==> src/rtl/kbd_scan_seq.sv <==
// kbd_scan_seq: turns the PS/2 scan-code byte stream into single key events.
// E0 marks an extended code and F0 marks a break; one event is emitted per
// complete sequence, together with live pressed flags for the game keys.
//
// Handshake: din is sampled only in a cycle where din_new = 1. There is no
// back-pressure, so a byte may arrive on every cycle. key_valid and seq_err
// are one-cycle strobes, registered one cycle after the din_new that caused
// them. key_code, key_make and key_repeat hold their values between events.
module kbd_scan_seq #(
  parameter int TIMEOUT_CYC = 2500000
) (
  input  logic       clk,
  input  logic       resetN,
  input  logic [7:0] din,
  input  logic       din_new,
  input  logic       flush,
  output logic       key_valid,
  output logic [8:0] key_code,
  output logic       key_make,
  output logic       key_repeat,
  output logic       seq_err,
  output logic       up_p,
  output logic       down_p,
  output logic       left_p,
  output logic       right_p,
  output logic       space_p,
  output logic       enter_p,
  output logic       esc_p,
  output logic [1:0] o_dbg_state
);

  typedef enum logic [1:0] {
    S_IDLE    = 2'd0,
    S_EXT     = 2'd1,
    S_BRK     = 2'd2,
    S_EXT_BRK = 2'd3
  } state_t;

  // Last counter value still inside the window; a byte landing on it is accepted.
  localparam logic [21:0] C_LAST = 22'(TIMEOUT_CYC - 1);

  // Pressed-flag bit order.
  localparam int K_UP    = 0;
  localparam int K_DOWN  = 1;
  localparam int K_LEFT  = 2;
  localparam int K_RIGHT = 3;
  localparam int K_SPACE = 4;
  localparam int K_ENTER = 5;
  localparam int K_ESC   = 6;

  state_t      r_state;
  logic [21:0] r_cnt;
  logic [6:0]  r_pressed;
  logic        r_key_valid;
  logic [8:0]  r_key_code;
  logic        r_key_make;
  logic        r_key_repeat;
  logic        r_seq_err;

  state_t      w_next_state;
  logic        w_junk;
  logic        w_ev;
  logic        w_ev_ext;
  logic        w_ev_make;
  logic        w_err;
  logic        w_timeout;
  logic [6:0]  w_hit;
  logic        w_repeat;

  // Bytes that never form part of a key code: ignored in IDLE, errors inside a prefix.
  always_comb begin
    w_junk = (din == 8'h00) || (din == 8'hAA) || (din == 8'hE1) ||
             (din == 8'hFA) || (din == 8'hFE) || (din == 8'hFF);
  end

  // Next-state and event decode; only a din_new cycle moves the sequence, otherwise the timeout is checked.
  always_comb begin
    w_next_state = r_state;
    w_ev         = 1'b0;
    w_ev_ext     = 1'b0;
    w_ev_make    = 1'b0;
    w_err        = 1'b0;
    w_timeout    = 1'b0;
    if (din_new) begin
      case (r_state)
        S_IDLE: begin
          if (din == 8'hE0) begin
            w_next_state = S_EXT;
          end else if (din == 8'hF0) begin
            w_next_state = S_BRK;
          end else if (!w_junk) begin
            w_ev      = 1'b1;
            w_ev_make = 1'b1;
          end
        end
        S_EXT: begin
          if (din == 8'hE0) begin
            w_err        = 1'b1;
            w_next_state = S_EXT;
          end else if (din == 8'hF0) begin
            w_next_state = S_EXT_BRK;
          end else if (w_junk) begin
            w_err        = 1'b1;
            w_next_state = S_IDLE;
          end else begin
            w_ev         = 1'b1;
            w_ev_ext     = 1'b1;
            w_ev_make    = 1'b1;
            w_next_state = S_IDLE;
          end
        end
        S_BRK, S_EXT_BRK: begin
          if (din == 8'hE0) begin
            w_err        = 1'b1;
            w_next_state = S_EXT;
          end else if ((din == 8'hF0) || w_junk) begin
            w_err        = 1'b1;
            w_next_state = S_IDLE;
          end else begin
            w_ev         = 1'b1;
            w_ev_ext     = (r_state == S_EXT_BRK);
            w_next_state = S_IDLE;
          end
        end
        default: w_next_state = S_IDLE;
      endcase
    end else if ((r_state != S_IDLE) && (r_cnt == C_LAST)) begin
      w_timeout    = 1'b1;
      w_err        = 1'b1;
      w_next_state = S_IDLE;
    end
  end

  // Map the event's {ext, code} to a one-hot tracked-key vector (all zero for other keys).
  always_comb begin
    w_hit = 7'b0;
    case ({w_ev_ext, din})
      9'h175:  w_hit[K_UP]    = 1'b1;
      9'h172:  w_hit[K_DOWN]  = 1'b1;
      9'h16B:  w_hit[K_LEFT]  = 1'b1;
      9'h174:  w_hit[K_RIGHT] = 1'b1;
      9'h029:  w_hit[K_SPACE] = 1'b1;
      9'h05A:  w_hit[K_ENTER] = 1'b1;
      9'h076:  w_hit[K_ESC]   = 1'b1;
      default: w_hit = 7'b0;
    endcase
    w_repeat = w_ev_make && ((w_hit & r_pressed) != 7'b0);
  end

  // Sequence state and timeout counter; flush forces a clean idle, the counter only runs inside a prefix.
  always_ff @(posedge clk or negedge resetN) begin
    if (!resetN) begin
      r_state <= S_IDLE;
      r_cnt   <= 22'd0;
    end else if (flush) begin
      r_state <= S_IDLE;
      r_cnt   <= 22'd0;
    end else begin
      r_state <= w_next_state;
      if (din_new || (r_state == S_IDLE) || w_timeout) begin
        r_cnt <= 22'd0;
      end else begin
        r_cnt <= r_cnt + 22'd1;
      end
    end
  end

  // Event outputs and pressed flags, registered one cycle after the final byte.
  always_ff @(posedge clk or negedge resetN) begin
    if (!resetN) begin
      r_key_valid  <= 1'b0;
      r_key_code   <= 9'h000;
      r_key_make   <= 1'b0;
      r_key_repeat <= 1'b0;
      r_seq_err    <= 1'b0;
      r_pressed    <= 7'b0;
    end else if (flush) begin
      r_key_valid <= 1'b0;
      r_seq_err   <= 1'b0;
      r_pressed   <= 7'b0;
    end else begin
      r_key_valid <= w_ev;
      r_seq_err   <= w_err;
      if (w_ev) begin
        r_key_code   <= {w_ev_ext, din};
        r_key_make   <= w_ev_make;
        r_key_repeat <= w_repeat;
        if (w_ev_make) begin
          r_pressed <= r_pressed | w_hit;
        end else begin
          r_pressed <= r_pressed & ~w_hit;
        end
      end
    end
  end

  assign key_valid   = r_key_valid;
  assign key_code    = r_key_code;
  assign key_make    = r_key_make;
  assign key_repeat  = r_key_repeat;
  assign seq_err     = r_seq_err;
  assign up_p        = r_pressed[K_UP];
  assign down_p      = r_pressed[K_DOWN];
  assign left_p      = r_pressed[K_LEFT];
  assign right_p     = r_pressed[K_RIGHT];
  assign space_p     = r_pressed[K_SPACE];
  assign enter_p     = r_pressed[K_ENTER];
  assign esc_p       = r_pressed[K_ESC];
  assign o_dbg_state = r_state;

endmodule
==> config.mk <==
export PLATFORM = ihp-sg13g2
export DESIGN_NAME = kbd_scan_seq
export DESIGN_NICKNAME = d
export VERILOG_FILES = /design/src/rtl/kbd_scan_seq.sv
export SDC_FILE = /design/constraint.sdc
export NUM_CORES = 1
export LEC_CHECK = 0
export ABC_AREA = 1
export BUFFER_PORTS_ARGS = -buffer_cell sg13g2_buf_2
export CORE_MARGIN = 20
export CORE_UTILIZATION = 25
export DETAILED_ROUTE_END_ITERATION = 10
export MAX_ROUTING_LAYER = Metal4
export SYNTH_ARGS = -nofsm -noshare
export SYNTH_HDL_FRONTEND = slang
export SYNTH_SLANG_ARGS = --single-unit
==> constraint.sdc <==
create_clock -name clk -period 2.5 [get_ports clk]
set_clock_uncertainty 0.2 [all_clocks]
set_input_delay 0.25 -clock clk [delete_from_list [all_inputs] [get_ports clk]]
set_output_delay 0.25 -clock clk [all_outputs]
set_load 0.01 [all_outputs]
==> impl_metrics.env, run 1 <==
export IMPL_tritoncts_buffers=9
export IMPL_number_of_max_fanout_violations_in_the_final_report=0
export IMPL_drive_gt1_share_pct=15.38
export IMPL_number_of_search_and_repair_iterations_in_the_first_detailed_routing_pass=4
export IMPL_ys_seq_area_share_pct=54.05
export IMPL_outcome="finished, final reports clean"
export IMPL_num_antenna_cells=0
export IMPL_post_route_min_period_ns=2.101
export IMPL_synth_seq_cells=44
export IMPL_area_fraction_in_compound_gates_after_synthesis_pct=7.551
export IMPL_setup_worst_path_start_class="register"
export IMPL_num_tap_cells=0
export IMPL_fin_crit_sh_pct=84.06
export IMPL_clk_path_buf_depth=2
export IMPL_synthSimpleGateAreaFrac_pct=31.53
export IMPL_syn_avg_cell_area_um2=14.77
export IMPL_post_cts_resize_count=0
export IMPL_detail_route_wirelength_mm=7.213
export IMPL_max_cap_violations=0
export IMPL_power_density_cell_area_nw_per_um2=304.1
export IMPL_ctsRootBufferMaster="sg13g2_buf_4"
export IMPL_drt_vias_per_instance=5.923
export IMPL_cts_sinks=44
export IMPL_setup_total_negative_slack_ns=0
export IMPL_dieHeight_um=166.3
export IMPL_syn_area_um2=3988
export IMPL_top_level_ports=34
export IMPL_wire_length_per_cell_um=22.19
export IMPL_power_static_leakage_uw=0.6789
export IMPL_worstSetupPathType="register to register"
export IMPL_synthMuxAreaShare_pct=0.4550
export IMPL_min_path_type="input pin to register"
export IMPL_crit_path_start="r_cnt[0]"
export IMPL_largest_family_of_logic_cells_by_synthesized_area="simple AND/OR/NAND/NOR gates"
export IMPL_hold_violations=0
export IMPL_max_slew_worst_pin_slew_ns=0.2449
export IMPL_grt_first_pass_wirelength_mm=11.39
export IMPL_via_count=1925
export IMPL_initial_utilization_pct=26.22
export IMPL_core_area_um2=15210
export IMPL_drc_errors=0
export IMPL_die_x_um=166.3
export IMPL_first_global_vias=1932
export IMPL_grt_overflow=0
export IMPL_final_hold_slack_ns=0.03143
export IMPL_finalSetupViolations=0
export IMPL_yosysWarningCount=1
export IMPL_syn_nets=282
export IMPL_hpwlAfterDp_mm=5.798
export IMPL_cp_required_ns=2.41
export IMPL_cts_reportedPaths_clkPinSlew_ns=0.05
export IMPL_worst_r2r_startpoint="r_cnt[0]"
export IMPL_design_power_total_uw=1375
export IMPL_drtIter0Drc=85
export IMPL_area_growth_syn_to_layout_pct=13.42
export IMPL_buffers_added_on_ports=33
export IMPL_crit_path_max_fanout=5
export IMPL_maxClockFrequency_mhz=475.9
export IMPL_clk_insertion_delay_late_ns=0.23
export IMPL_synthesis_instances=270
export IMPL_tritoncts_clock_tree="built"
export IMPL_peak_supply_drop_mv=3.161
export IMPL_drt_antenna_violating_nets=0
export IMPL_cts_max_level=3
export IMPL_rows=32
export IMPL_place_gp_congestion=0.6433
export IMPL_finalMaxSlewViolations=0
export IMPL_max_slew_margin_pct=90.23
export IMPL_antenna_found_initial=0
export IMPL_setup_worst_path_end_class="register"
export IMPL_grt_total_usage_pct=4.988
export IMPL_critical_path_arrival_ns=2.01
export IMPL_min_from="din[0]"
export IMPL_dieArea_um2=27660
export IMPL_synth_xor_area_share_pct=0
export IMPL_grt_start_max_net_pins=9
export IMPL_final_net_count=335
export IMPL_rsz_0062_raised_after_global_routing="no"
export IMPL_post_synth_num_cell_types=21
## cells by family after synthesis
group	after synthesis
buffers and inverters	46
AND/OR/NAND/NOR	147
AO/OA/AOI/OAI	32
flip-flops	44
multiplexers	1
## cell usage after synthesis (all sizes together)
cell type / n / area (µm²)
nand2b: 1 / 9.072
nor2b: 4 / 39.92
mux2: 1 / 18.14
a21oi: 21 / 190.5
nor2: 53 / 384.7
dfrbpq: 44 / 2156
a22oi: 2 / 21.70
nand2: 29 / 221.4
nand3: 6 / 54.43
inv: 43 / 234.1
a21o: 2 / 25.40
and2: 3 / 27.22
nor4: 5 / 54.43
buf: 3 / 21.77
and3: 1 / 12.70
nor3: 36 / 355.6
nand4: 9 / 97.98
o21ai: 7 / 63.50
## where the power goes
group | switching (µW) | internal (µW)
logic | 58.5 | 36.3
registers | 9.51 | 977
clock network | 157 | 137
## per-stage QoR
| stage | util [%] | setup WS, ns | area, µm² | instances |
|---|---|---|---|---|
| 2_1_floorplan | - | 0.6765 | 3988 | 270 |
| 3_3_place_gp | 28.52 | 0.5263 | 4338 | 310 |
| 3_5_place_dp | 28.52 | 0.4320 | 4338 | 310 |
| 4_1_cts | 29.63 | 0.4099 | 4507 | 324 |
| 5_1_grt | 29.74 | 0.2174 | 4523 | 325 |
| 6_report | 29.74 | 0.3985 | 4523 | 325 |
## cell type report
type                       count  area, µm²
clock buffer                   9      130.6
multi-input combinational    180       1577
inverter                      43      234.1
clock inverter                 4      21.77
fill                        1046      10690
sequential                    44       2156
timing repair buffer          45      404.6
## metal layers
metal / wire length (µm) / vias to the layer above / GRT usage [%]
Metal4: 137 / 0 / 0
Metal3: 3289 / 40 / 6.185
Metal5: 0 / - / -
Metal1: - / 1030 / -
Metal2: 3786 / 855 / 8.414
## placed cells by master, fill, tap and decap left out, types with 6 or more instances in the layout
cell             count
sg13g2_buf_2        33
sg13g2_nand3_1       6
sg13g2_inv_1        47
sg13g2_dfrbpq_1     44
sg13g2_nand4_1       9
sg13g2_buf_1        10
sg13g2_o21ai_1       7
sg13g2_nor2_1       53
sg13g2_a21oi_1      21
sg13g2_buf_4         9
sg13g2_nor3_1       32
sg13g2_nand2_1      26
## timing repair
action	in CTS	in global routing
setup buffers	0	0
hold endpoints to repair	4	2
hold buffers	1	1
## flip-flops by register name, summed over array words and instances, names as in the netlist
register and cells:
r_cnt 22, o_dbg_state 2, key_repeat 1, key_code 9
r_pressed 7, key_valid 1, seq_err 1, key_make 1
## final timing paths
path / end / slack [ns] / cells past startpoint
worst max-delay path: r_cnt[21] / 0.40 / 11
worst min-delay path: key_code[0] / 0.03 / 3
worst max register to register: r_cnt[21] / 0.40 / 11
worst min register to register: r_cnt[0] / 0.09 / 1
max in group asynchronous: key_code[0] / 1.18 / 4
min in group asynchronous: r_cnt[5] / 0.39 / 2
## worst max-delay path, cell delays in order (launching register included)
cell and delay, ns:
sg13g2_dfrbpq_1 0.21, sg13g2_nand2_2 0.08, sg13g2_nor3_2 0.12, sg13g2_nand4_1 0.20, sg13g2_nor3_2 0.16, sg13g2_nand4_1 0.21, sg13g2_nor3_2 0.16, sg13g2_nand3_1 0.24
sg13g2_nor3_2 0.19, sg13g2_nand2_2 0.09, sg13g2_nand2_2 0.04, sg13g2_nor2b_2 0.09
(Power assumes the default switching activity.)
==> run 2, diff against run 1 <==
clock period = 1.75 ns   (was 2.5 ns; I/O delays follow)
==> impl_metrics.env, run 2 (same netlist as run 1, synthesis figures left out) <==
export IMPL_outcome="finished, final reports clean"
export IMPL_dieArea_um2=27660
export IMPL_pre_cts_slack_ns=-0.006479
export IMPL_number_of_max_fanout_violations_in_the_final_report=0
export IMPL_area_growth_syn_to_layout_pct=20.61
export IMPL_worst_r2r_startpoint="r_cnt[2]"
export IMPL_maxClockFrequency_mhz=584.1
export IMPL_hold_depth=4
export IMPL_wirelength_metal2_mm=4.186
export IMPL_fin_crit_sh_pct=97.83
export IMPL_grt_first_pass_wirelength_mm=12.25
export IMPL_clk_insertion_delay_late_ns=0.23
export IMPL_rsz_0062_raised_after_global_routing="yes"
export IMPL_top_register="r_cnt"
export IMPL_worstRegToRegCells=11
export IMPL_top_level_ports=34
export IMPL_antenna_found_initial=0
export IMPL_max_cap_violations=0
export IMPL_drt_antenna_violating_nets=0
export IMPL_power_density_cell_area_nw_per_um2=413.3
export IMPL_setup_reg_to_reg_worst_slack_ns=0.04
export IMPL_cts_sinks=44
export IMPL_mostFrequentLayoutCell="sg13g2_nor2_1"
export IMPL_place_gp_congestion=0.6540
export IMPL_max_slew_margin_pct=91.23
export IMPL_detail_route_wirelength_mm=7.688
export IMPL_grt_overflow=0
export IMPL_drtIter0Drc=99
export IMPL_critical_path_arrival_ns=1.61
export IMPL_hpwlAfterDp_mm=6.125
export IMPL_setup_worst_path_start_class="register"
export IMPL_tritoncts_clock_tree="built"
export IMPL_post_route_min_period_ns=1.712
export IMPL_final_hold_slack_ns=0.02560
export IMPL_dr_wl_metal4_um=168
export IMPL_num_tap_cells=0
export IMPL_num_antenna_cells=0
export IMPL_first_global_vias=1990
export IMPL_drive_gt1_share_pct=17.43
export IMPL_worstSetupPathType="register to register"
export IMPL_filler_cell_count_in_the_final_layout=1036
export IMPL_die_x_um=166.3
export IMPL_grt_total_usage_pct=5.380
export IMPL_number_of_search_and_repair_iterations_in_the_first_detailed_routing_pass=4
export IMPL_buffers_added_on_ports=33
export IMPL_most_frequent_cells_in_the_layout="sg13g2_nor2_1 (52), sg13g2_inv_1 (46), sg13g2_dfrbpq_1 (42)"
export IMPL_via_count=1993
export IMPL_core_area_um2=15210
export IMPL_tritoncts_buffers=9
export IMPL_final_net_count=360
export IMPL_clk_path_buf_depth=2
export IMPL_min_path_type="input pin to register"
export IMPL_max_slew_worst_pin_slew_ns=0.2199
export IMPL_drt_vias_per_instance=5.694
export IMPL_initial_utilization_pct=26.22
export IMPL_finalMaxSlewViolations=0
export IMPL_ctsRootBufferMaster="sg13g2_buf_4"
export IMPL_crit_path_max_fanout=3
export IMPL_design_power_total_uw=1988
export IMPL_peak_supply_drop_mv=5.728
export IMPL_largest_register_ffs=22
export IMPL_hold_violations=0
export IMPL_cts_reportedPaths_clkPinSlew_ns=0.05
export IMPL_power_static_leakage_uw=0.6632
export IMPL_grt_start_max_net_pins=9
export IMPL_worstHoldEndpoint="o_dbg_state[0]"
export IMPL_min_from="din[4]"
export IMPL_finalWorstSetupSlack_ns=0.03801
export IMPL_wire_length_per_cell_um=21.97
export IMPL_cts_max_level=3
export IMPL_critical_path_reg2reg_endpoint="r_cnt[18]"
export IMPL_dieHeight_um=166.3
export IMPL_drc_errors=0
export IMPL_setup_worst_path_end_class="register"
export IMPL_finalSetupViolations=0
export IMPL_rows=32
export IMPL_cp_required_ns=1.65
export IMPL_length_of_routed_metal3_wiring_mm=3.334
run 2: power breakdown:
| group | internal (µW) | total, µW | switching (µW) |
|---|---|---|---|
| clock network | 196 | 424 | 227 |
| registers | 1400 | 1410 | 13.6 |
| logic | 65.9 | 155 | 88.8 |
run 2: repair_timing:
item,in CTS,in global routing
setup endpoints to repair,1,18
hold buffers,10,0
setup buffers,0,1
cloned,0,0
pin swaps,0,2
resized for setup,1,3
hold endpoints to repair,17,0
run 2: layer usage:
| metal | share of wire (%) | track usage, % | up-vias |
|---|---|---|---|
| Metal1 | - | - | 1088 |
| Metal2 | 54 | 9.515 | 870 |
| Metal3 | 43 | 6.334 | 35 |
| Metal4 | 2.2 | 0 | 0 |
| Metal5 | 0 | - | - |
run 2: through the flow:
step                cell area [µm²]  util (%)  setup TNS, ns  std cells
global route                   4810     31.62         -1.012        350
global placement               4473     29.40              0        326
finish                         4810     31.62              0        350
detailed placement             4473     29.40      -0.006479        326
CTS                            4792     31.50              0        349
floorplan                      3990         -       -0.09227        270
run 2: worst max-delay path, stage by stage (launching register included):
cell and delay [ns]:
sg13g2_dfrbpq_1 0.20, sg13g2_inv_2 0.04, sg13g2_nor3_2 0.10, sg13g2_nand4_1 0.14
sg13g2_nor3_2 0.11, sg13g2_nand4_1 0.15, sg13g2_nor3_2 0.11, sg13g2_nand3_1 0.17
sg13g2_buf_1 0.13, sg13g2_nor3_2 0.09, sg13g2_nor2_1 0.06, sg13g2_nor3_1 0.08
run 2: worst max-delay path by stage:
stage          startpoint         end  slack, ns  cells after the start
2_1_floorplan    r_cnt[0]   r_cnt[21]      -0.06                     11
3_3_place_gp       din[1]  key_repeat       0.04                     15
3_5_place_dp       din[1]  key_repeat     -0.006                     15
4_1_cts          r_cnt[2]   r_cnt[18]      0.008                     11
5_1_grt          r_cnt[2]   r_cnt[21]      -0.09                     11
6_report         r_cnt[2]   r_cnt[18]       0.04                     11
run 2: final cells by class:
class                      instances  area (µm²)  area share, %
multi-input combinational        180        1588          33.01
sequential                        44        2159          44.89
clock inverter                     4       21.77         0.4527
inverter                          43       235.9          4.904
clock buffer                       9       130.6          2.716
timing repair buffer              70       675.0          14.03
==> run 3, diff against run 2 <==
clock period = 1.7 ns   (was 1.75 ns; I/O delays follow)
==> impl_metrics.env, run 3 (same netlist as run 1, synthesis figures left out) <==
export IMPL_largest_register_ffs=22
export IMPL_tritoncts_clock_tree="built"
export IMPL_setup_reg_to_reg_worst_slack_ns=-0.17
export IMPL_max_slew_worst_pin_slew_ns=0.2304
export IMPL_post_route_min_period_ns=1.869
export IMPL_finalWorstSetupSlack_ns=-0.1687
export IMPL_layoutNonFillerInstCount=374
export IMPL_grt_total_usage_pct=5.747
export IMPL_critPathBufInv=3
export IMPL_area_growth_syn_to_layout_pct=27.21
export IMPL_cts_max_level=3
export IMPL_num_tap_cells=0
export IMPL_number_of_max_fanout_violations_in_the_final_report=0
export IMPL_finalSetupViolations=6
export IMPL_buffers_added_on_ports=33
export IMPL_postLayoutCoreUtil_pct=33.35
export IMPL_rows=32
export IMPL_drtIter0Drc=96
export IMPL_clk_path_buf_depth=2
export IMPL_grt_overflow=0
export IMPL_die_x_um=166.3
export IMPL_grt_first_pass_wirelength_mm=13.36
export IMPL_peak_supply_drop_mv=5.108
export IMPL_tritoncts_buffers=9
export IMPL_first_global_vias=2193
export IMPL_number_of_search_and_repair_iterations_in_the_first_detailed_routing_pass=4
export IMPL_cp_required_ns=1.61
export IMPL_max_stage_delay_ns=0.20
export IMPL_place_gp_congestion=0.6434
export IMPL_outcome="complete, but fails checks"
export IMPL_max_cap_violations=0
export IMPL_final_hold_slack_ns=0.09952
export IMPL_timing_critical_path_mode_cell="sg13g2_nor3_2"
export IMPL_rsz_0062_raised_after_global_routing="yes"
export IMPL_cpMaxStageDelayCell="sg13g2_dfrbpq_2"
export IMPL_failed_checks="setup timing"
export IMPL_post_place_cells=331
export IMPL_detail_route_wirelength_mm=8.318
export IMPL_drive_gt1_share_pct=19.52
export IMPL_drt_antenna_violating_nets=0
export IMPL_power_density_cell_area_nw_per_um2=402.8
export IMPL_crit_chain="nand2_2 > nor3_2 > nand4_1 > nor3_2 > nand4_1 > buf_2 > nor3_2 > nand3_1 > buf_1 > nor4_2 > buf_1 > nor3_2"
export IMPL_dieArea_um2=27660
export IMPL_min_path_type="register to register"
export IMPL_crit_path_max_fanout=3
export IMPL_initial_utilization_pct=26.22
export IMPL_power_static_leakage_uw=0.6491
export IMPL_setup_worst_path_start_class="register"
export IMPL_length_of_routed_metal3_wiring_mm=3.512
export IMPL_wire_length_per_cell_um=22.24
export IMPL_drt_vias_per_instance=5.666
export IMPL_final_net_count=384
export IMPL_core_area_um2=15210
export IMPL_via_count=2119
export IMPL_most_frequent_cells_in_the_layout="sg13g2_nor2_1 (51), sg13g2_inv_1 (44), sg13g2_dfrbpq_1 (42), sg13g2_buf_1 (42), sg13g2_buf_2 (39)"
export IMPL_cts_sinks=44
export IMPL_antenna_found_initial=0
export IMPL_dr_wl_metal4_um=139
export IMPL_maxClockFrequency_mhz=535.1
export IMPL_critical_path_arrival_ns=1.78
export IMPL_wirelength_metal2_mm=4.666
export IMPL_hold_violations=0
export IMPL_dieHeight_um=166.3
export IMPL_fin_crit_sh_pct=109.9
export IMPL_cts_reportedPaths_clkPinSlew_ns=0.05
export IMPL_max_slew_margin_pct=90.81
export IMPL_cp_top_family="simple AND/OR/NAND/NOR gates"
export IMPL_num_antenna_cells=0
export IMPL_clk_insertion_delay_late_ns=0.23
export IMPL_ctsRootBufferMaster="sg13g2_buf_4"
export IMPL_top_level_ports=34
export IMPL_top_register="r_cnt"
export IMPL_finalMaxSlewViolations=0
export IMPL_drc_errors=0
export IMPL_worstSetupPathType="register to register"
export IMPL_setup_worst_path_end_class="register"
export IMPL_mostFrequentLayoutCell="sg13g2_nor2_1"
export IMPL_grt_start_max_net_pins=9
export IMPL_hpwlAfterDp_mm=6.158
export IMPL_filler_cell_count_in_the_final_layout=1030
-- run 3: what timing repair did --
action,4_1_cts,5_1_grt
setup endpoints to repair,5,22
hold endpoints to repair,18,0
hold buffers,12,0
pin swaps,2,8
gates cloned,0,0
setup buffers,21,5
gates resized for setup,3,16
-- run 3: path summary, 6_finish.rpt --
check	cells past startpoint	from	end
worst max register to register	12	r_cnt[0]	r_cnt[18]
worst min-delay path	2	key_repeat	key_repeat
worst max-delay path	12	r_cnt[0]	r_cnt[18]
min in group asynchronous	2	resetN	r_cnt[14]
max in group asynchronous	4	resetN	key_code[6]
worst min register to register	2	key_repeat	key_repeat
-- run 3: worst min-delay path, cell delays in order, from the launching register on --
cell	delay, ns
sg13g2_dfrbpq_1	0.18
sg13g2_nand2_1	0.04
sg13g2_nand2_1	0.04
-- run 3: area by class of cell --
type                            instances  area, µm²  share of cell area [%]
Sequential cell                        44       2159                   42.56
Multi-Input combinational cell        180       1644                   32.40
Timing Repair Buffer                   94      878.2                   17.31
Inverter                               43      239.5                   4.721
Clock buffer                            9      130.6                   2.575
Clock inverter                          4      21.77                  0.4292
-- run 3: metrics by stage --
stage / TNS (ns) / instance area [µm²] / total power (µW) / worst slack (ns)
final: -0.7804 / 5073 / 2044 / -0.1687
after global routing: -1.613 / 5073 / 2120 / -0.3141
after CTS: -0.1981 / 5033 / 2059 / -0.05825
after detailed placement: -0.1393 / 4512 / 1617 / -0.07748
after global placement: 0 / 4512 / 1613 / 0.008721
after floorplan: -0.2858 / 3990 / 1528 / -0.1132
-- run 3: power by group --
part | switching (µW) | internal [µW] | total [µW]
sequential | 14.4 | 1440 | 1450
clock | 226 | 201 | 428
combinational | 92.3 | 71.5 | 164
-- run 3: metal layers --
metal / vias up / part of all wire, % / track usage [%]
Metal5: - / 0 / -
Metal4: 0 / 1.7 / 0
Metal3: 33 / 42 / 6.582
Metal2: 960 / 56 / 10.40
Metal1: 1126 / - / -
